This run uses the IHP SG13G2 PDK with a modified .lib file. The gates' delay, capacitance and power values were changed, so the results differ from those of the original IHP SG13G2. The other PDK files (.lef, .gds, wire RC) are unchanged.

$ cat src/rtl/student_fir_result_combiner_pkg.sv
// Shared types and helpers for the FIR result combiner: FSM encoding,
// accumulator width and saturation bounds.
package student_fir_comb_pkg;

    typedef enum logic [2:0] {
        IDLE,
        COLLECT,
        SUM,
        SCALE,
        PUSH
    } comb_state_t;

    // Room for NUM_FIR signed addends, never narrower than one extra bit.
    function automatic int unsigned sum_width(input int unsigned w, input int unsigned n);
        return (n > 1) ? w + $clog2(n) : w + 1;
    endfunction

    function automatic longint sat_hi(input int unsigned w);
        return (64'sd1 <<< (w - 1)) - 64'sd1;
    endfunction

    function automatic longint sat_lo(input int unsigned w);
        return -(64'sd1 <<< (w - 1));
    endfunction

endpackage

$ cat src/rtl/student_fir_result_combiner_if.sv
// Sample stream toward the audio output: FIFO head, not-empty and consumer ready.
interface student_fir_result_combiner_if #(
    parameter int unsigned DATA_SIZE = 16
);
    logic [DATA_SIZE-1:0] sample_o;
    logic                 valid_o;
    logic                 ready_i;

    modport master (output sample_o, output valid_o, input ready_i);
    modport slave  (input sample_o, input valid_o, output ready_i);
endinterface

$ cat src/rtl/student_fwft_fifo.sv
// First-word-fall-through FIFO: head is always visible on data_o while not empty.
module student_fwft_fifo #(
    parameter int unsigned WIDTH = 16,
    parameter int unsigned DEPTH = 4
) (
    input  logic             clk_i,
    input  logic             rst_ni,
    input  logic             push_i,
    input  logic [WIDTH-1:0] data_i,
    input  logic             pop_i,
    output logic [WIDTH-1:0] data_o,
    output logic             empty_o,
    output logic             full_o
);
    localparam int unsigned PTR_W = (DEPTH > 1) ? $clog2(DEPTH) : 1;

    logic [WIDTH-1:0] mem_q [DEPTH];
    logic [PTR_W-1:0] wr_q, rd_q;
    logic [PTR_W:0]   cnt_q;
    logic             wr_en, rd_en;

    assign empty_o = (cnt_q == '0);
    assign full_o  = (cnt_q == (PTR_W+1)'(DEPTH));
    assign rd_en   = pop_i && !empty_o;
    // A push into a full FIFO is accepted only when the head leaves the same cycle.
    assign wr_en   = push_i && (!full_o || rd_en);
    assign data_o  = mem_q[rd_q];

    always_ff @(posedge clk_i or negedge rst_ni) begin
        if (!rst_ni) begin
            for (int unsigned i = 0; i < DEPTH; i++) mem_q[i] <= '0;
            wr_q  <= '0;
            rd_q  <= '0;
            cnt_q <= '0;
        end else begin
            if (wr_en) begin
                mem_q[wr_q] <= data_i;
                wr_q        <= (wr_q == PTR_W'(DEPTH - 1)) ? '0 : wr_q + 1'b1;
            end
            if (rd_en) rd_q <= (rd_q == PTR_W'(DEPTH - 1)) ? '0 : rd_q + 1'b1;
            if (wr_en && !rd_en)      cnt_q <= cnt_q + 1'b1;
            else if (rd_en && !wr_en) cnt_q <= cnt_q - 1'b1;
        end
    end
endmodule

$ cat src/rtl/student_fir_result_combiner.sv
// Collects one partial result per FIR slice, sums, rescales with rounding and
// saturation, and queues the sample toward the audio output.
module student_fir_result_combiner
    import student_fir_comb_pkg::*;
#(
    parameter int unsigned NUM_FIR           = 4,
    parameter int unsigned DATA_SIZE_FIR_OUT = 32,
    parameter int unsigned DATA_SIZE         = 16,
    parameter int unsigned FIFO_DEPTH        = 4,
    parameter int unsigned TIMEOUT_CYCLES    = 2048
) (
    input  logic                                 clk_i,
    input  logic                                 rst_ni,
    input  logic [NUM_FIR-1:0]                   valid_strobe_in,
    input  logic [NUM_FIR*DATA_SIZE_FIR_OUT-1:0] y_in,
    input  logic [5:0]                           shift_i,
    input  logic                                 clear_i,
    student_fir_result_combiner_if.master        out_if,
    output logic                                 busy_o,
    output logic                                 overflow_o,
    output logic                                 missing_o,
    output logic                                 fifo_drop_o
);
    localparam int unsigned SUM_W  = sum_width(DATA_SIZE_FIR_OUT, NUM_FIR);
    localparam int unsigned RND_W  = SUM_W + 1;
    localparam int unsigned LANE_W = (NUM_FIR > 1) ? $clog2(NUM_FIR) : 1;
    localparam int unsigned TMR_W  = (TIMEOUT_CYCLES > 1) ? $clog2(TIMEOUT_CYCLES) : 1;
    localparam logic signed [RND_W-1:0] SAT_HI = RND_W'(sat_hi(DATA_SIZE));
    localparam logic signed [RND_W-1:0] SAT_LO = RND_W'(sat_lo(DATA_SIZE));

    comb_state_t state_q, state_d;

    logic [NUM_FIR-1:0]           strobe_q, edge_w, mask_q;
    logic [DATA_SIZE_FIR_OUT-1:0] cap_q [NUM_FIR];
    logic [TMR_W-1:0]             timer_q;
    logic [LANE_W-1:0]            lane_q;
    logic signed [SUM_W-1:0]      acc_q, lane_val;
    logic [DATA_SIZE-1:0]         sample_q, scaled;
    logic                         push_q, clip_w;
    logic                         mask_all_w, timeout_w, last_lane_w;
    logic                         collect_en, sum_en, scale_en, push_en, lost_w;
    logic [5:0]                   shift_c;
    logic signed [RND_W-1:0]      rnd_w, shifted_w;
    logic                         fifo_full, fifo_empty, fifo_pop;

    assign edge_w      = valid_strobe_in & ~strobe_q;
    assign mask_all_w  = ((mask_q | edge_w) == '1);
    assign timeout_w   = (timer_q == TMR_W'(TIMEOUT_CYCLES - 1));
    assign last_lane_w = (lane_q == LANE_W'(NUM_FIR - 1));

    always_ff @(posedge clk_i or negedge rst_ni) begin
        if (!rst_ni) state_q <= IDLE;
        else         state_q <= state_d;
    end

    always_comb begin
        state_d = state_q;
        unique case (state_q)
            IDLE:    if (|edge_w) state_d = mask_all_w ? SUM : COLLECT;
            COLLECT: if (mask_all_w || timeout_w) state_d = SUM;
            SUM:     if (last_lane_w) state_d = SCALE;
            SCALE:   state_d = PUSH;
            PUSH:    state_d = IDLE;
            default: state_d = IDLE;
        endcase
    end

    always_comb begin
        collect_en = (state_q == IDLE) || (state_q == COLLECT);
        sum_en     = (state_q == SUM);
        scale_en   = (state_q == SCALE);
        push_en    = (state_q == PUSH);
        busy_o     = (state_q != IDLE);
        lost_w     = (|edge_w) && (sum_en || scale_en || push_en);
    end

    // Lanes that never arrived contribute zero.
    assign lane_val = mask_q[lane_q] ? SUM_W'(signed'(cap_q[lane_q])) : '0;

    always_comb begin
        shift_c   = (shift_i > 6'(SUM_W - 1)) ? 6'(SUM_W - 1) : shift_i;
        rnd_w     = RND_W'(acc_q) + ((shift_c != '0) ? (RND_W'(1) << (shift_c - 6'd1)) : '0);
        shifted_w = rnd_w >>> shift_c;
        clip_w    = 1'b0;
        scaled    = shifted_w[DATA_SIZE-1:0];
        if (shifted_w > SAT_HI) begin
            scaled = SAT_HI[DATA_SIZE-1:0];
            clip_w = 1'b1;
        end else if (shifted_w < SAT_LO) begin
            scaled = SAT_LO[DATA_SIZE-1:0];
            clip_w = 1'b1;
        end
    end

    always_ff @(posedge clk_i or negedge rst_ni) begin
        if (!rst_ni) begin
            strobe_q <= '0;
            mask_q   <= '0;
            timer_q  <= '0;
            lane_q   <= '0;
            acc_q    <= '0;
            sample_q <= '0;
            push_q   <= 1'b0;
            for (int unsigned i = 0; i < NUM_FIR; i++) cap_q[i] <= '0;
        end else begin
            strobe_q <= valid_strobe_in;
            push_q   <= push_en;
            timer_q  <= (state_q == COLLECT) ? timer_q + 1'b1 : '0;
            if (collect_en) begin
                for (int unsigned i = 0; i < NUM_FIR; i++)
                    if (edge_w[i] && !mask_q[i])
                        cap_q[i] <= y_in[i*DATA_SIZE_FIR_OUT +: DATA_SIZE_FIR_OUT];
                mask_q <= mask_q | edge_w;
            end else if (push_en) begin
                mask_q <= '0;
            end
            if (sum_en) begin
                acc_q  <= acc_q + lane_val;
                lane_q <= last_lane_w ? '0 : lane_q + 1'b1;
            end else if (push_en) begin
                acc_q <= '0;
            end
            if (scale_en) sample_q <= scaled;
        end
    end

    // The FIFO write lands one cycle after PUSH; drop is judged in that cycle.
    always_ff @(posedge clk_i or negedge rst_ni) begin
        if (!rst_ni) begin
            overflow_o  <= 1'b0;
            missing_o   <= 1'b0;
            fifo_drop_o <= 1'b0;
        end else begin
            if (scale_en && clip_w) overflow_o <= 1'b1;
            else if (clear_i)       overflow_o <= 1'b0;
            if ((state_q == COLLECT && timeout_w && !mask_all_w) || lost_w) missing_o <= 1'b1;
            else if (clear_i)                                               missing_o <= 1'b0;
            if (push_q && fifo_full && !fifo_pop) fifo_drop_o <= 1'b1;
            else if (clear_i)                     fifo_drop_o <= 1'b0;
        end
    end

    assign fifo_pop       = !fifo_empty && out_if.ready_i;
    assign out_if.valid_o = !fifo_empty;

    student_fwft_fifo #(
        .WIDTH (DATA_SIZE),
        .DEPTH (FIFO_DEPTH)
    ) u_fifo (
        .clk_i   (clk_i),
        .rst_ni  (rst_ni),
        .push_i  (push_q),
        .data_i  (sample_q),
        .pop_i   (fifo_pop),
        .data_o  (out_if.sample_o),
        .empty_o (fifo_empty),
        .full_o  (fifo_full)
    );
endmodule

$ cat src/flat_wrapper.sv
// flat-port wrapper written by rule: the top's interface ports become plain ports
module student_fir_result_combiner_flat import student_fir_comb_pkg::*;
#(
    parameter int unsigned NUM_FIR           = 4,
    parameter int unsigned DATA_SIZE_FIR_OUT = 32,
    parameter int unsigned DATA_SIZE         = 16,
    parameter int unsigned FIFO_DEPTH        = 4,
    parameter int unsigned TIMEOUT_CYCLES    = 2048
)
  (clk_i, rst_ni, valid_strobe_in, y_in, shift_i, clear_i, busy_o, overflow_o, missing_o, fifo_drop_o, out_if_sample_o, out_if_valid_o, out_if_ready_i);
  student_fir_result_combiner_if #(.DATA_SIZE(DATA_SIZE)) out_if_i ();
  input  logic clk_i;
  input  logic rst_ni;
  input  logic [NUM_FIR-1:0] valid_strobe_in;
  input  logic [NUM_FIR*DATA_SIZE_FIR_OUT-1:0] y_in;
  input  logic [5:0] shift_i;
  input  logic clear_i;
  output logic busy_o;
  output logic overflow_o;
  output logic missing_o;
  output logic fifo_drop_o;
  output wire logic [$bits(out_if_i.sample_o)-1:0] out_if_sample_o;
  output wire logic [$bits(out_if_i.valid_o)-1:0] out_if_valid_o;
  input wire logic [$bits(out_if_i.ready_i)-1:0] out_if_ready_i;
  assign out_if_sample_o = out_if_i.sample_o;
  assign out_if_valid_o = out_if_i.valid_o;
  assign out_if_i.ready_i = out_if_ready_i;
  student_fir_result_combiner #(.NUM_FIR(NUM_FIR), .DATA_SIZE_FIR_OUT(DATA_SIZE_FIR_OUT), .DATA_SIZE(DATA_SIZE), .FIFO_DEPTH(FIFO_DEPTH), .TIMEOUT_CYCLES(TIMEOUT_CYCLES)) u_core (.clk_i(clk_i), .rst_ni(rst_ni), .valid_strobe_in(valid_strobe_in), .y_in(y_in), .shift_i(shift_i), .clear_i(clear_i), .out_if(out_if_i), .busy_o(busy_o), .overflow_o(overflow_o), .missing_o(missing_o), .fifo_drop_o(fifo_drop_o));
endmodule
$ cat config.mk
export PLATFORM = ihp-sg13g2
export DESIGN_NAME = student_fir_result_combiner_flat
export DESIGN_NICKNAME = d
export VERILOG_FILES = /design/src/rtl/student_fir_result_combiner_pkg.sv /design/src/rtl/student_fir_result_combiner_if.sv /design/src/rtl/student_fwft_fifo.sv /design/src/rtl/student_fir_result_combiner.sv /design/src/flat_wrapper.sv
export SDC_FILE = /design/constraint.sdc
export NUM_CORES = 1
export LEC_CHECK = 0
export BUFFER_PORTS_ARGS = -buffer_cell sg13g2_buf_2
export CAP_MARGIN = 25
export CORE_MARGIN = 24
export CORE_UTILIZATION = 30
export DETAILED_ROUTE_END_ITERATION = 10
export GPL_TIMING_DRIVEN = 0
export LIB_FILES = /design/modified/sg13g2_stdcell_typ_1p20V_25C.lib
export PLACE_DENSITY = 0.54
export RECOVER_POWER = 100
export SLEW_MARGIN = 15
export SYNTH_ARGS = -nofsm -noshare
export SYNTH_HDL_FRONTEND = slang
export SYNTH_HIERARCHICAL = 1
export SYNTH_SLANG_ARGS = --single-unit
$ cat constraint.sdc
create_clock -name clk_i -period 5.8 [get_ports clk_i]
set_input_delay 0.29 -clock clk_i [delete_from_list [all_inputs] [get_ports clk_i]]
set_output_delay 0.29 -clock clk_i [all_outputs]
set_load 0.02 [all_outputs]
$ cat ihp-sg13g2_excerpts/config.mk
# From ihp-sg13g2/config.mk (excerpt)
# The design's config.mk overrides what is set with ?=.
export DONT_USE_CELLS += \
sg13g2_lgcp_1 \
sg13g2_sighold \
sg13g2_slgcp_1 \
sg13g2_dfrbp_2
export IO_PLACER_V ?= Metal2
export IO_PLACER_H ?= Metal3
export CORE_MARGIN ?= 17.5
export PLACE_DENSITY ?= 0.65
export MIN_ROUTING_LAYER    ?= Metal2
export MAX_ROUTING_LAYER    ?= Metal5
$ cat ihp-sg13g2_excerpts/tech.lef
# From ihp-sg13g2/lef/sg13g2_tech.lef (excerpt)
LAYER Metal1
  TYPE ROUTING ;
  DIRECTION HORIZONTAL ;
  PITCH 0.42 ;
  WIDTH 0.16 ;
END Metal1
LAYER Metal2
  TYPE ROUTING ;
  DIRECTION VERTICAL ;
  PITCH 0.48 ;
  WIDTH 0.20 ;
END Metal2
LAYER Metal3
  TYPE ROUTING ;
  DIRECTION HORIZONTAL ;
  PITCH 0.42 ;
  WIDTH 0.20 ;
END Metal3
LAYER Metal4
  TYPE ROUTING ;
  DIRECTION VERTICAL ;
  PITCH 0.48 ;
  WIDTH 0.20 ;
END Metal4
LAYER Metal5
  TYPE ROUTING ;
  DIRECTION HORIZONTAL ;
  PITCH 0.42 ;
  WIDTH 0.20 ;
END Metal5
# From ihp-sg13g2/lef/sg13g2_stdcell.lef (excerpt)
SITE CoreSite
  CLASS CORE ;
  SIZE 0.48 BY 3.78 ;
END CoreSite
$ cat ihp-sg13g2_excerpts/setRC.tcl
# From ihp-sg13g2/setRC.tcl (excerpt)
# kohm/um and pF/um, for estimates until the routed wires are extracted.
set_layer_rc -layer Metal2 -resistance 2.53519E-03 -capacitance 1.69121E-04
set_layer_rc -layer Metal3 -resistance 1.54329E-03 -capacitance 1.82832E-04
set_layer_rc -layer Metal4 -resistance 6.31424E-04 -capacitance 1.66454E-04
set_layer_rc -layer Metal5 -resistance 6.84051E-04 -capacitance 8.57431E-05
set_wire_rc -signal -resistance 2.07259E-03 -capacitance 1.73072E-04
set_wire_rc -clock -resistance 2.48603E-03 -capacitance 1.44812E-04
$ cat ihp-sg13g2_excerpts/modified/cells.lib
/* modified .lib: these are not the original PDK's values */
/* An excerpt, not the whole library; the values are the modified ones that the flow read. It holds,
   for a selection of cell families, the type with the most instances after synthesis of run 1. It
   also covers part of the worst setup path after synthesis of run 1. Some of that path's arcs have
   their delay table, with only the index points near the path's slews and loads. Of an arc's
   conditions, only those that set its delay on the path are kept. Further tables are examples, with
   their first few index points only. Other cells, attributes and tables are omitted. */
/* /design/modified/sg13g2_stdcell_typ_1p20V_25C.lib (modified) */
library (sg13g2_stdcell_typ_1p20V_25C) {
  delay_model : table_lookup;
  capacitive_load_unit (1,pf);
  leakage_power_unit : "1pW";
  time_unit : "1ns";
  voltage_unit : "1V";
  input_threshold_pct_fall : 50;
  input_threshold_pct_rise : 50;
  nom_voltage : 1.2;
  output_threshold_pct_fall : 50;
  output_threshold_pct_rise : 50;
  slew_lower_threshold_pct_fall : 20;
  slew_lower_threshold_pct_rise : 20;
  slew_upper_threshold_pct_fall : 80;
  slew_upper_threshold_pct_rise : 80;
  power_lut_template (POWER_7x7ds1) {
    variable_1 : input_transition_time;
    variable_2 : total_output_net_capacitance;
  }
  lu_table_template (TIMING_DELAY_7x7ds1) {
    variable_1 : input_net_transition;
    variable_2 : total_output_net_capacitance;
  }
  power_lut_template (passive_POWER_7x1ds1) {
    variable_1 : input_transition_time;
  }
  cell (sg13g2_a21oi_1) {
    area : 9.072;
    cell_leakage_power : 171.716;
    pin (Y) {
      direction : "output";
      function : "!((A1*A2)+B1)";
    }
    pin (A1) {
      direction : "input";
      capacitance : 0.00346601;
    }
    pin (A2) {
      direction : "input";
      capacitance : 0.00350691;
    }
    pin (B1) {
      direction : "input";
      capacitance : 0.00331003;
    }
  }
  cell (sg13g2_a221oi_1) {
    area : 14.5152;
    pin (Y) {
      direction : "output";
      function : "!((A1*A2)+(B1*B2)+C1)";
      timing () {
        related_pin : "A2";
        timing_sense : negative_unate;
        timing_type : combinational;
        when : "(A1 * B1 * !B2 * !C1)";
        cell_rise (TIMING_DELAY_7x7ds1) {
          index_1 ("0.0186, 0.0966");
          index_2 ("0.001, 0.0234, 0.039");
          values ( \
            "0.105573, 0.283268, 0.405403", \
            "0.13251, 0.311325, 0.433644" \
          );
        }
      }
    }
    pin (A1) {
      direction : "input";
      capacitance : 0.00341153;
    }
    pin (A2) {
      direction : "input";
      capacitance : 0.00345284;
    }
    pin (B1) {
      direction : "input";
      capacitance : 0.00336321;
    }
    pin (B2) {
      direction : "input";
      capacitance : 0.00347368;
    }
    pin (C1) {
      direction : "input";
      capacitance : 0.00328429;
    }
  }
  cell (sg13g2_and2_1) {
    area : 9.072;
    cell_leakage_power : 312.375;
    pin (X) {
      direction : "output";
      function : "(A*B)";
    }
    pin (A) {
      direction : "input";
      capacitance : 0.00277139;
    }
    pin (B) {
      direction : "input";
      capacitance : 0.00276437;
    }
  }
  cell (sg13g2_and4_1) {
    area : 14.5152;
    pin (X) {
      direction : "output";
      function : "(A*B*C*D)";
      timing () {
        related_pin : "D";
        timing_sense : positive_unate;
        timing_type : combinational;
        cell_rise (TIMING_DELAY_7x7ds1) {
          index_1 ("0.0186, 0.0966, 0.174");
          index_2 ("0.001, 0.0234, 0.039");
          values ( \
            "0.127099, 0.202489, 0.243918", \
            "0.152533, 0.228272, 0.269586", \
            "0.171214, 0.247904, 0.289208" \
          );
        }
      }
    }
    pin (A) {
      direction : "input";
      capacitance : 0.00258305;
    }
    pin (B) {
      direction : "input";
      capacitance : 0.00272041;
    }
    pin (C) {
      direction : "input";
      capacitance : 0.0027154;
    }
    pin (D) {
      direction : "input";
      capacitance : 0.00272407;
    }
  }
  cell (sg13g2_buf_1) {
    area : 7.2576;
    cell_leakage_power : 146.722;
    pin (X) {
      direction : "output";
      function : "A";
    }
    pin (A) {
      direction : "input";
      capacitance : 0.00221812;
    }
  }
  cell (sg13g2_buf_4) {
    area : 14.5152;
    pin (X) {
      direction : "output";
      function : "A";
      timing () {
        related_pin : "A";
        timing_sense : positive_unate;
        timing_type : combinational;
        cell_fall (TIMING_DELAY_7x7ds1) {
          index_1 ("0.0186, 0.0966");
          index_2 ("0.001, 0.0936");
          values ( \
            "0.046209, 0.093718", \
            "0.0738854, 0.122141" \
          );
        }
      }
    }
    pin (A) {
      direction : "input";
      capacitance : 0.00362811;
    }
  }
  cell (sg13g2_dfrbpq_1) {
    area : 48.9888;
    cell_leakage_power : 1092.5;
    pin (Q) {
      direction : "output";
      function : "IQ";
      timing () {
        related_pin : "CLK";
        timing_sense : non_unate;
        timing_type : rising_edge;
        cell_rise (TIMING_DELAY_7x7ds1) {
          index_1 ("0.0186, 0.0966");
          index_2 ("0.001, 0.0234");
          values ( \
            "0.117234, 0.166167", \
            "0.145412, 0.194776" \
          );
        }
      }
    }
    pin (CLK) {
      direction : "input";
      capacitance : 0.00321283;
      internal_power () {
        rise_power (passive_POWER_7x1ds1) {
          index_1 ("0.0186, 0.0966");
          values ( \
            "0.00784323, 0.00756895" \
          );
        }
      }
    }
    pin (D) {
      direction : "input";
      capacitance : 0.00164676;
    }
    pin (RESET_B) {
      direction : "input";
      capacitance : 0.00590053;
    }
    ff (IQ,IQN) {
      clear : "RESET_B'";
      clocked_on : "CLK";
      next_state : "D";
    }
  }
  cell (sg13g2_inv_1) {
    area : 5.4432;
    cell_leakage_power : 153.728;
    pin (Y) {
      direction : "output";
      function : "!(A)";
      timing () {
        related_pin : "A";
        timing_sense : negative_unate;
        timing_type : combinational;
        cell_rise (TIMING_DELAY_7x7ds1) {
          index_1 ("0.0186, 0.0966");
          index_2 ("0.001, 0.0234");
          values ( \
            "0.0197421, 0.081501", \
            "0.0382401, 0.122284" \
          );
        }
      }
    }
    pin (A) {
      direction : "input";
      capacitance : 0.00344094;
    }
  }
  cell (sg13g2_mux2_1) {
    area : 18.144;
    cell_leakage_power : 522.239;
    pin (X) {
      direction : "output";
      function : "(!S*A0)+(S*A1)";
      internal_power () {
        related_pin : "S";
        rise_power (POWER_7x7ds1) {
          index_1 ("0.0186, 0.0966");
          index_2 ("0.001, 0.0234");
          values ( \
            "0.00726142, 0.0075659", \
            "0.00718834, 0.00747738" \
          );
        }
      }
    }
    pin (A0) {
      direction : "input";
      capacitance : 0.00233566;
    }
    pin (A1) {
      direction : "input";
      capacitance : 0.00242307;
    }
    pin (S) {
      direction : "input";
      capacitance : 0.00424226;
    }
  }
  cell (sg13g2_mux4_1) {
    area : 38.1024;
    pin (X) {
      direction : "output";
      function : "(A0*(!S0*!S1))+(A1*(S0*!S1))+(A2*(!S0*S1))+(A3*(S0*S1))";
      timing () {
        related_pin : "A0";
        timing_sense : positive_unate;
        timing_type : combinational;
        cell_rise (TIMING_DELAY_7x7ds1) {
          index_1 ("0.0966, 0.174");
          index_2 ("0.001, 0.0234");
          values ( \
            "0.202831, 0.297813", \
            "0.235624, 0.331734" \
          );
        }
      }
    }
    pin (A0) {
      direction : "input";
      capacitance : 0.00233722;
    }
    pin (A1) {
      direction : "input";
      capacitance : 0.00231818;
    }
    pin (A2) {
      direction : "input";
      capacitance : 0.00233608;
    }
    pin (A3) {
      direction : "input";
      capacitance : 0.00238796;
    }
    pin (S0) {
      direction : "input";
      capacitance : 0.00692898;
    }
    pin (S1) {
      direction : "input";
      capacitance : 0.00421516;
    }
  }
  cell (sg13g2_nand2_1) {
    area : 7.2576;
    cell_leakage_power : 128.368;
    pin (Y) {
      direction : "output";
      function : "!(A*B)";
    }
    pin (A) {
      direction : "input";
      capacitance : 0.00279935;
    }
    pin (B) {
      direction : "input";
      capacitance : 0.00288878;
    }
  }
  cell (sg13g2_nand4_1) {
    area : 10.8864;
    pin (Y) {
      direction : "output";
      function : "!(A*B*C*D)";
      timing () {
        related_pin : "D";
        timing_sense : negative_unate;
        timing_type : combinational;
        cell_fall (TIMING_DELAY_7x7ds1) {
          index_1 ("0.0186, 0.0966");
          index_2 ("0.001, 0.0234, 0.039");
          values ( \
            "0.0895928, 0.281761, 0.414114", \
            "0.117498, 0.313184, 0.445927" \
          );
        }
      }
    }
    pin (A) {
      direction : "input";
      capacitance : 0.0027849;
    }
    pin (B) {
      direction : "input";
      capacitance : 0.00292003;
    }
    pin (C) {
      direction : "input";
      capacitance : 0.0029382;
    }
    pin (D) {
      direction : "input";
      capacitance : 0.00290936;
    }
  }
  cell (sg13g2_nor2_1) {
    area : 7.2576;
    cell_leakage_power : 178.286;
    pin (Y) {
      direction : "output";
      function : "!(A+B)";
    }
    pin (A) {
      direction : "input";
      capacitance : 0.00261498;
    }
    pin (B) {
      direction : "input";
      capacitance : 0.00251039;
    }
  }
  cell (sg13g2_nor3_2) {
    area : 16.3296;
    pin (Y) {
      direction : "output";
      function : "!(A+B+C)";
      timing () {
        related_pin : "A";
        timing_sense : negative_unate;
        timing_type : combinational;
        cell_rise (TIMING_DELAY_7x7ds1) {
          index_1 ("0.0186, 0.0966, 0.174");
          index_2 ("0.001, 0.0468, 0.078");
          values ( \
            "0.0823881, 0.323925, 0.485958", \
            "0.111971, 0.356208, 0.518827", \
            "0.129534, 0.381857, 0.544524" \
          );
        }
      }
    }
    pin (A) {
      direction : "input";
      capacitance : 0.00495333;
    }
    pin (B) {
      direction : "input";
      capacitance : 0.00494655;
    }
    pin (C) {
      direction : "input";
      capacitance : 0.00479179;
    }
  }
  cell (sg13g2_o21ai_1) {
    area : 9.072;
    cell_leakage_power : 290.006;
    pin (Y) {
      direction : "output";
      function : "!((A1+A2)*B1)";
      timing () {
        related_pin : "B1";
        timing_sense : negative_unate;
        timing_type : combinational;
        when : "(!A1 * A2)";
        cell_fall (TIMING_DELAY_7x7ds1) {
          index_1 ("0.0186, 0.0966, 0.174");
          index_2 ("0.001, 0.0234");
          values ( \
            "0.0238154, 0.0978284", \
            "0.0400286, 0.128626", \
            "0.0486381, 0.154953" \
          );
        }
      }
      internal_power () {
        related_pin : "B1";
        rise_power (POWER_7x7ds1) {
          index_1 ("0.0186, 0.0966");
          index_2 ("0.001, 0.0234, 0.039");
          values ( \
            "0.000932116, 0.00121478, 0.00121058", \
            "0.000847703, 0.00108487, 0.00110632" \
          );
        }
      }
    }
    pin (A1) {
      direction : "input";
      capacitance : 0.00286582;
    }
    pin (A2) {
      direction : "input";
      capacitance : 0.00283951;
    }
    pin (B1) {
      direction : "input";
      capacitance : 0.00272819;
    }
  }
  cell (sg13g2_or2_1) {
    area : 9.072;
    cell_leakage_power : 190.726;
    pin (X) {
      direction : "output";
      function : "(A+B)";
    }
    pin (A) {
      direction : "input";
      capacitance : 0.00308594;
    }
    pin (B) {
      direction : "input";
      capacitance : 0.0028714;
    }
  }
  cell (sg13g2_or3_1) {
    area : 12.7008;
    pin (X) {
      direction : "output";
      function : "(A+B+C)";
      timing () {
        related_pin : "C";
        timing_sense : positive_unate;
        timing_type : combinational;
        cell_fall (TIMING_DELAY_7x7ds1) {
          index_1 ("0.0186, 0.0966, 0.174, 0.3294");
          index_2 ("0.001, 0.0234");
          values ( \
            "0.123904, 0.206096", \
            "0.155436, 0.238344", \
            "0.180802, 0.265147", \
            "0.219325, 0.306085" \
          );
        }
      }
    }
    pin (A) {
      direction : "input";
      capacitance : 0.00324279;
    }
    pin (B) {
      direction : "input";
      capacitance : 0.00315954;
    }
    pin (C) {
      direction : "input";
      capacitance : 0.00300385;
    }
  }
  cell (sg13g2_xnor2_1) {
    area : 14.5152;
    cell_leakage_power : 280.464;
    pin (Y) {
      direction : "output";
      function : "!(A^B)";
      timing () {
        related_pin : "B";
        timing_sense : non_unate;
        timing_type : combinational;
        cell_fall (TIMING_DELAY_7x7ds1) {
          index_1 ("0.0966, 0.174, 0.3294");
          index_2 ("0.001, 0.0234");
          values ( \
            "0.0783355, 0.201338", \
            "0.0966546, 0.237431", \
            "0.120294, 0.296994" \
          );
        }
      }
    }
    pin (A) {
      direction : "input";
      capacitance : 0.00685858;
    }
    pin (B) {
      direction : "input";
      capacitance : 0.00620774;
    }
  }
}
Results with the modified .lib:
Use of the excerpt's cells after synthesis of run 1

Instances and area:

| cell type                     | count | area (um^2) |
|---|---|---|
| dfrbpq_1                      | 277   | 13569.9 |
| mux2_1                        | 245   | 4445.3 |
| buf_1                         | 197   | 1429.7 |
| o21ai_1                       | 195   | 1769.0 |
| nand2_1                       | 177   | 1284.6 |
| nor2_1                        | 170   | 1233.8 |
| a21oi_1                       | 123   | 1115.9 |
| inv_1                         | 81    | 440.9 |
| xnor2_1                       | 75    | 1088.6 |
| mux4_1                        | 61    | 2324.2 |
| and2_1                        | 57    | 517.1 |
| a221oi_1                      | 49    | 711.2 |
| nand4_1                       | 36    | 391.9 |
| or2_1                         | 26    | 235.9 |
| buf_4                         | 24    | 348.4 |
| or3_1                         | 16    | 203.2 |
| and4_1                        | 13    | 188.7 |
| nor3_2                        | 7     | 114.3 |
| types not in the excerpt (22) | 403   | 4545.0 |
| total                         | 2232  | 35957.7 |

Slew, load and delay along the worst setup path after synthesis of run 1

Ideal clock, no wire load.

Kind: in2reg
Arrival at the input port: 0.2900 ns

Arcs:

| cell type     | arc   | edge in and out | input slew (ns) | output load (pF) | cell delay (ns) | arrival at the output (ns) |
|---|---|---|---|---|---|---|
| buf_4         | A->X  | fall->fall      | 0.0000          | 0.0160           | 0.0473          | 0.3373 |
| or2_1         | A->X  | fall->fall      | 0.0198          | 0.0025           | 0.1073          | 0.4446 |
| buf_2         | A->X  | fall->fall      | 0.0292          | 0.0207           | 0.0685          | 0.5131 |
| nor3_1        | A->Y  | fall->rise      | 0.0329          | 0.0088           | 0.1780          | 0.6911 |
| xnor2_1       | B->Y  | rise->fall      | 0.1775          | 0.0125           | 0.1697          | 0.8608 |
| or3_1         | C->X  | fall->fall      | 0.1143          | 0.0069           | 0.1832          | 1.0440 |
| a221oi_1      | A2->Y | fall->rise      | 0.0516          | 0.0028           | 0.1313          | 1.1753 |
| o21ai_1       | B1->Y | rise->fall      | 0.0941          | 0.0022           | 0.0442          | 1.2195 |
| buf_1         | A->X  | fall->fall      | 0.0382          | 0.0087           | 0.0593          | 1.2788 |
| a21o_1        | A2->X | fall->fall      | 0.0277          | 0.0066           | 0.1072          | 1.3860 |
| a21o_1        | A1->X | fall->fall      | 0.0342          | 0.0035           | 0.0935          | 1.4794 |
| buf_4         | A->X  | fall->fall      | 0.0264          | 0.0204           | 0.0589          | 1.5384 |
| (+2 left out) | n/a   | n/a             | n/a             | n/a              | n/a             | n/a |
| nor3_2        | A->Y  | fall->rise      | 0.0731          | 0.0072           | 0.1359          | 1.9412 |
| mux4_1        | A0->X | rise->rise      | 0.1026          | 0.0026           | 0.2122          | 2.1534 |
| buf_2         | A->X  | rise->rise      | 0.0408          | 0.0127           | 0.0626          | 2.2160 |
| a21o_1        | A2->X | rise->rise      | 0.0284          | 0.0028           | 0.0841          | 2.3001 |
| and4_1        | D->X  | rise->rise      | 0.0252          | 0.0030           | 0.1361          | 2.4362 |
| nand4_1       | D->Y  | rise->fall      | 0.0362          | 0.0048           | 0.1291          | 2.5653 |
| nor4_2        | C->Y  | fall->rise      | 0.1062          | 0.0029           | 0.1522          | 2.7174 |
| o21ai_1       | A1->Y | rise->fall      | 0.1118          | 0.0102           | 0.0934          | 2.8109 |
| nor2_2        | B->Y  | fall->rise      | 0.0671          | 0.0038           | 0.0629          | 2.8738 |
| buf_4         | A->X  | rise->rise      | 0.0507          | 0.0316           | 0.0837          | 2.9575 |
| buf_16        | A->X  | rise->rise      | 0.0364          | 0.0344           | 0.0527          | 3.0102 |
| a22oi_1       | B1->Y | rise->fall      | 0.0173          | 0.0017           | 0.0370          | 3.0472 |

Arrival time: 3.0472 ns
Data required time: 5.7058 ns
Slack: 2.6586 ns

Results with the modified .lib:
==> impl_metrics.tcl, run 1 <==
set metrics [dict create \
    gr-usage-metal3_pct 13.3 \
    cts_resized 0 \
    synthCells 2232 \
    tns_ns 0 \
    fin_nets 2753 \
    rsz0062_at_grt "false" \
    fp-row-count 90 \
    syn-mean-instance-area_um2 16.1 \
    ys_seq_area_share_pct 37.7 \
    placed_area_mm2 0.0387 \
    drv_slew 0 \
    syn_nets 2374 \
    dr.pass1.iters 5 \
    post-cts-setup-buffers 0 \
    relSlewSlack_pct 70.1 \
    synth_cell_types 40 \
    hold_ws_ns 0.167 \
    die_x_um 394 \
    clock_path_buffers 3 \
    powerDensity_mw_per_mm2 196 \
    hold_start "valid_strobe_in[0]" \
    r2r-start "u_core/acc_q[0]" \
    worstSetupPathType "in2reg" \
    groute.usage.overall_pct 7.67 \
    postCtsHoldBufs 0 \
    synth_area_mm2 0.0360 \
    critPathCaptureType "flop" \
    finalSetupViolations 0 \
    drt-initial-drc-count 1102 \
    min_path_cells 1 \
    cts-buffers-inserted 44 \
    r2r_end "u_core/sample_q[3]" \
    drc_errors 0 \
    power_uw 7960 \
    hold_viol 0 \
    dieHeight_um 394 \
    r2r_setup_slack_ns 1.80 \
    worst_r2r_path_depth 26 \
    wirelength_um 93100 \
    antenna_left 0 \
    worstMarginPinSlew_ns 0.751 \
    clock_skew_ns 0.00976 \
    grt_max_degree 9 \
    start_kind "primary input" \
    tap_cells 0 \
    cts_root_buf "buf_16" \
    fin_ws_ns 1.07 \
    metal4_usage_pct 0.318 \
    timing.final.crit_share_pct 81.5 \
    coreArea_mm2 0.118 \
    max_cap_violations 0 \
    dp_slack_ns 1.60 \
    dp_hpwl_um 76300 \
    ys_warn_count 5 \
    gr-total-overflow 0 \
    num_vias 18000 \
    critPathArrivalTime_ns 4.83 \
    grt_pass1_wl_um 138000 \
    fillers 7644 \
    layout_commonest_cell "buf_1" \
    ys_ff_latch 277 \
    ios 163 \
    max_freq_mhz 211 \
    clk_pin_slew_ns 0.02 \
    crit_start "shift_i[4]" \
    n_antenna_cell 0 \
    critical_path.max_fanout 8 \
    hp-class "in2reg" \
    syn2layout_area_growth_pct 12.9 \
    tritoncts "done" \
    drive_gt1_share_pct 9.90 \
    fin_area_mm2 0.0406 \
    htree_levels 3 \
    status "complete, no violations" \
    place.gp.congestion 0.547 \
    p_leak_uw 6.99 \
    worstPathRequired_ns 5.90 \
    whs_endpoint "u_core/strobe_q[0]" \
    clock_latency_ns 0.20 \
    wl_per_cell_um 35.6 \
    vias_per_cell 6.89 \
    antenna_found_initial 0 \
    mostFrequentLayoutCells "416 x buf_1, 277 x dfrbpq_1, 245 x mux2_1" \
    initial_core_util_pct 30.5 \
    grt_use_metal2_pct 17.5 \
    fanout_violations 0 \
    cts_num_sinks 277 \
    fin_crit_ns 4.73 \
    grt_pass1_vias 18500 \
    port_buffers 156 \
    die_area_mm2 0.155 \
    grt.busiest_layer "Metal2" \
    ir_drop_mv 8.02 \
]
==> cells in the mapped netlist, drive strengths merged <==
master	n	area [um2]
dfrbpq	277	13600
buf	255	2320
mux2	245	4450
o21ai	195	1770
nand2	185	1370
nor2	181	1350
a21oi	133	1260
inv	84	466
nand3	76	689
xnor2	75	1090
mux4	61	2320
and2	58	528
a22oi	51	553
a221oi	49	711
nor3	43	441
nand2b	36	327
nand4	36	392
a21o	33	419
nor4	30	392
or2	26	236
nor2b	25	234
xor2	25	363
or3	16	203
and3	14	178
and4	13	189
nand3b	6	76.2
or4	4	58.1
==> kinds of logic (layout without fill, tap and decap cells) <==
family	after synthesis	in the layout	synth area share, %
AOI/OAI and AO/OA	461	461	13.1
DFF	277	277	37.7
and+or+nand+nor	749	749	18.5
buffers and inverters	339	723	7.75
muxes	306	306	18.8
xor gates and xnor gates	100	100	4.04
==> worst max-delay path: stages <==
cell and delay, ns:
buf_8 0.04, buf_1 0.12, nor4_1 0.66, nand3_1 0.25, a21oi_1 0.18, o21ai_1 0.07
buf_4 0.07, a21oi_2 0.10, o21ai_1 0.06, buf_4 0.06, a21oi_1 0.20, a221oi_1 0.25
buf_4 0.11, buf_1 0.11, o21ai_1 0.18, a21oi_2 0.12, mux2_1 0.18, nor4_1 0.37
and2_2 0.21, mux4_1 0.27, nand4_1 0.16, nor4_2 0.18, o21ai_1 0.13, nor2_1 0.10
buf_4 0.10, buf_1 0.07, buf_1 0.13, a22oi_1 0.08
==> routing by layer <==
layer / up-vias / wire length [um] / part of all wire (%)
Metal2: 8506 / 43900 / 47
Metal3: 577 / 44600 / 48
Metal4: 14 / 4560 / 4.9
Metal5: - / 54 / 0.058
Metal1: 8919 / - / -
==> final cells by class <==
cell class / instances / area, um2 / area share (%)
multi-input cells: 1616 / 19500 / 48.1
clock buffers: 49 / 2220 / 5.47
inverters: 84 / 464 / 1.14
plain buffers: 255 / 2130 / 5.25
repair buffers: 333 / 2660 / 6.54
clock inverters: 2 / 12.7 / 0.0313
flip-flops and latches: 277 / 13600 / 33.4
==> worst max-delay path by stage <==
stage                                    end  slack [ns]
final                     u_core/sample_q[3]        1.07
after global routing      u_core/sample_q[8]        0.73
after CTS                 u_core/sample_q[8]        1.83
after detailed placement  u_core/sample_q[3]        1.60
after global placement     u_core/overflow_o        1.91
after floorplan           u_core/sample_q[0]        2.66
==> power by group <==
part | switching, uW | internal (uW)
clock network | 640 | 974
registers | 247 | 2620
logic | 2100 | 1360
==> through the flow <==
step | instances | utilization, %
after floorplan | 2232 | -
after detailed placement | 2565 | 32.8
after global placement | 2388 | 31.7
final | 2616 | 34.5
after CTS | 2616 | 34.7
after global routing | 2616 | 34.5
==> sequential cells by signal (all words and copies together), names as in the netlist <==
register / count
u_core/acc_q: 34
u_core/cap_q: 128
u_core/fifo_drop_o: 1
u_core/lane_q: 2
u_core/mask_q: 4
u_core/missing_o: 1
u_core/overflow_o: 1
u_core/push_q: 1
u_core/sample_q: 16
u_core/state_q: 3
u_core/strobe_q: 4
u_core/timer_q: 11
u_core/u_fifo/cnt_q: 3
u_core/u_fifo/mem_q: 64
u_core/u_fifo/rd_q: 2
u_core/u_fifo/wr_q: 2
(Power assumes the default switching activity.)
==> run 2, diff against run 1 <==
--- a/config.mk
+++ b/config.mk
@@ -12,7 +12,7 @@
 export DETAILED_ROUTE_END_ITERATION = 10
 export GPL_TIMING_DRIVEN = 0
 export LIB_FILES = /design/modified/sg13g2_stdcell_typ_1p20V_25C.lib
-export PLACE_DENSITY = 0.54
+export PLACE_DENSITY = 0.55
 export RECOVER_POWER = 100
 export SLEW_MARGIN = 15
 export SYNTH_ARGS = -nofsm -noshare
==> constraint.sdc (replaced) <==
create_clock -name clk_i -period 4 [get_ports clk_i]
set_input_delay 0.2 -clock clk_i [delete_from_list [all_inputs] [get_ports clk_i]]
set_output_delay 0.2 -clock clk_i [all_outputs]
set_load 0.02 [all_outputs]
Results with the modified .lib:
==> run 2 against run 1 <==
Via count barely moved. Clock-buffer cell count rose by 1. First-iteration DRC count rose by 8.1%. Critical path depth fell by 1. Global-route usage barely moved. Sequential share of layout area fell by 0.17 points. Sequential power rose by 45%. Total power rose by 45%. Critical endpoint unchanged.
==> impl_metrics.tcl, run 2 (synthesized netlist as in run 1, its figures left out) <==
set metrics [dict create \
    status "complete, no violations" \
    critPathArrivalTime_ns 3.95 \
    p_leak_uw 6.98 \
    drt-initial-drc-count 1191 \
    htree_levels 3 \
    worstMarginPinSlew_ns 0.443 \
    clock_skew_ns 0.00834 \
    fanout_violations 0 \
    wl_per_cell_um 35.4 \
    layout_commonest_cell "buf_1" \
    vias_per_cell 6.85 \
    dp_hpwl_um 76100 \
    powerDensity_mw_per_mm2 283 \
    grt_pass1_vias 18600 \
    ir_drop_mv 4.54 \
    fp-row-count 90 \
    relSlewSlack_pct 82.3 \
    dieHeight_um 394 \
    fin_util_pct 34.7 \
    clock_path_buffers 3 \
    cts-buffers-inserted 44 \
    wirelength_um 92900 \
    hp-class "in2reg" \
    max_freq_mhz 260 \
    drc_errors 0 \
    cts_root_buf "buf_16" \
    cts_num_sinks 277 \
    drv_slew 0 \
    mostFrequentLayoutCells "417 x buf_1, 277 x dfrbpq_1, 245 x mux2_1" \
    hold_ws_ns 0.152 \
    antenna_left 0 \
    clock_latency_ns 0.20 \
    fin_nets 2765 \
    ios 163 \
    n_antenna_cell 0 \
    initial_core_util_pct 30.5 \
    num_vias 18000 \
    largest_reg_flops 128 \
    top_regs "u_core/cap_q x128, u_core/u_fifo/mem_q x64, u_core/acc_q x34" \
    gr-total-overflow 0 \
    worstSetupPathType "in2reg" \
    hold_viol 0 \
    critical_path.max_fanout 8 \
    coreArea_mm2 0.118 \
    grt_max_degree 9 \
    power_uw 11600 \
    port_buffers 156 \
    worstPathRequired_ns 4.10 \
    fin_crit_ns 3.85 \
    die_x_um 394 \
    grt_pass1_wl_um 138000 \
    rsz0062_at_grt "false" \
    placed_area_mm2 0.0386 \
    die_area_mm2 0.155 \
    start_kind "primary input" \
    syn2layout_area_growth_pct 13.5 \
    tritoncts "done" \
    groute.usage.overall_pct 7.63 \
    drive_gt1_share_pct 10.4 \
    critPathCaptureType "flop" \
    max_cap_violations 0 \
    timing.final.crit_share_pct 96.2 \
    dr.pass1.iters 5 \
    finalSetupViolations 0 \
    regMostFlops "u_core/cap_q" \
    place.gp.congestion 0.550 \
    fin_area_mm2 0.0408 \
    tap_cells 0 \
    antenna_found_initial 0 \
    clk_pin_slew_ns 0.02 \
]
[run 2: cell types whose count changed in the layout (fill, tap and decap cells not counted), sizes merged]
cell / change
inv: -2
buf: +9
dlygate4sd3: +4
[run 2: final timing paths]
check,from,to,slack [ns],cells past startpoint
max,shift_i[3],u_core/sample_q[3],0.15,27
min,clear_i,u_core/overflow_o,0.15,2
max reg2reg,u_core/lane_q[0],u_core/acc_q[32],0.31,25
min reg2reg,u_core/overflow_o,u_core/overflow_o,0.22,2
max in group asynchronous,rst_ni,u_core/strobe_q[0],2.77,7
min in group asynchronous,rst_ni,u_core/sample_q[2],0.53,3
[run 2: area by class of cell]
| class | instances | area (um2) |
|---|---|---|
| plain buffers | 255 | 2160 |
| clock buffers | 50 | 2250 |
| fillers | 7631 | 76900 |
| inverters | 84 | 464 |
| multi-input cells | 1616 | 19600 |
| flip-flops and latches | 277 | 13600 |
| repair buffers | 345 | 2790 |
[run 2: timing repair]
item | 4_1_cts | 5_1_grt
setup buffers | 0 | 11
hold buffers | 4 | 0
endpoints found under the setup margin | 0 | 16
gates resized for setup | 0 | 1
hold endpoints to repair | 4 | 0
[run 2: power by group]
part	switching, uW	internal [uW]	total, uW
Combinational	3060	1990	5050
Clock	931	1430	2360
Sequential	356	3800	4160
[run 2: per-layer routing]
layer / vias to the layer above / wire, um / global-route usage [%]
Metal1: 8933 / - / -
Metal4: 9 / 4650 / 0.439
Metal5: - / 38 / 0
Metal3: 581 / 44500 / 13.3
Metal2: 8478 / 43700 / 17.2
[run 2: critical path, cell delays in order]
cell	delay, ns
buf_4	0.05
buf_8	0.05
buf_1	0.11
nand2b_1	0.12
buf_2	0.10
nor2_2	0.19
nand2_2	0.14
xnor2_1	0.17
or3_1	0.20
nor2_2	0.14
nand4_1	0.20
or4_1	0.29
buf_4	0.09
a21o_1	0.10
buf_4	0.07
nand2_1	0.09
mux2_1	0.23
buf_4	0.07
a221oi_1	0.32
and4_1	0.22
and4_1	0.15
nand4_1	0.18
nand2_2	0.09
buf_1	0.08
buf_1	0.12
o21ai_1	0.07
a22oi_1	0.08
[run 2: through the flow]
| stage | worst slack [ns] | setup TNS [ns] | instances |
|---|---|---|---|
| floorplan | 0.949 | 0 | 2232 |
| global placement | 0.0690 | 0 | 2388 |
| detailed placement | -0.205 | -1.85 | 2562 |
| CTS | 0.0357 | 0 | 2616 |
| global route | 0.00567 | 0 | 2627 |
| finish | 0.152 | 0 | 2627 |
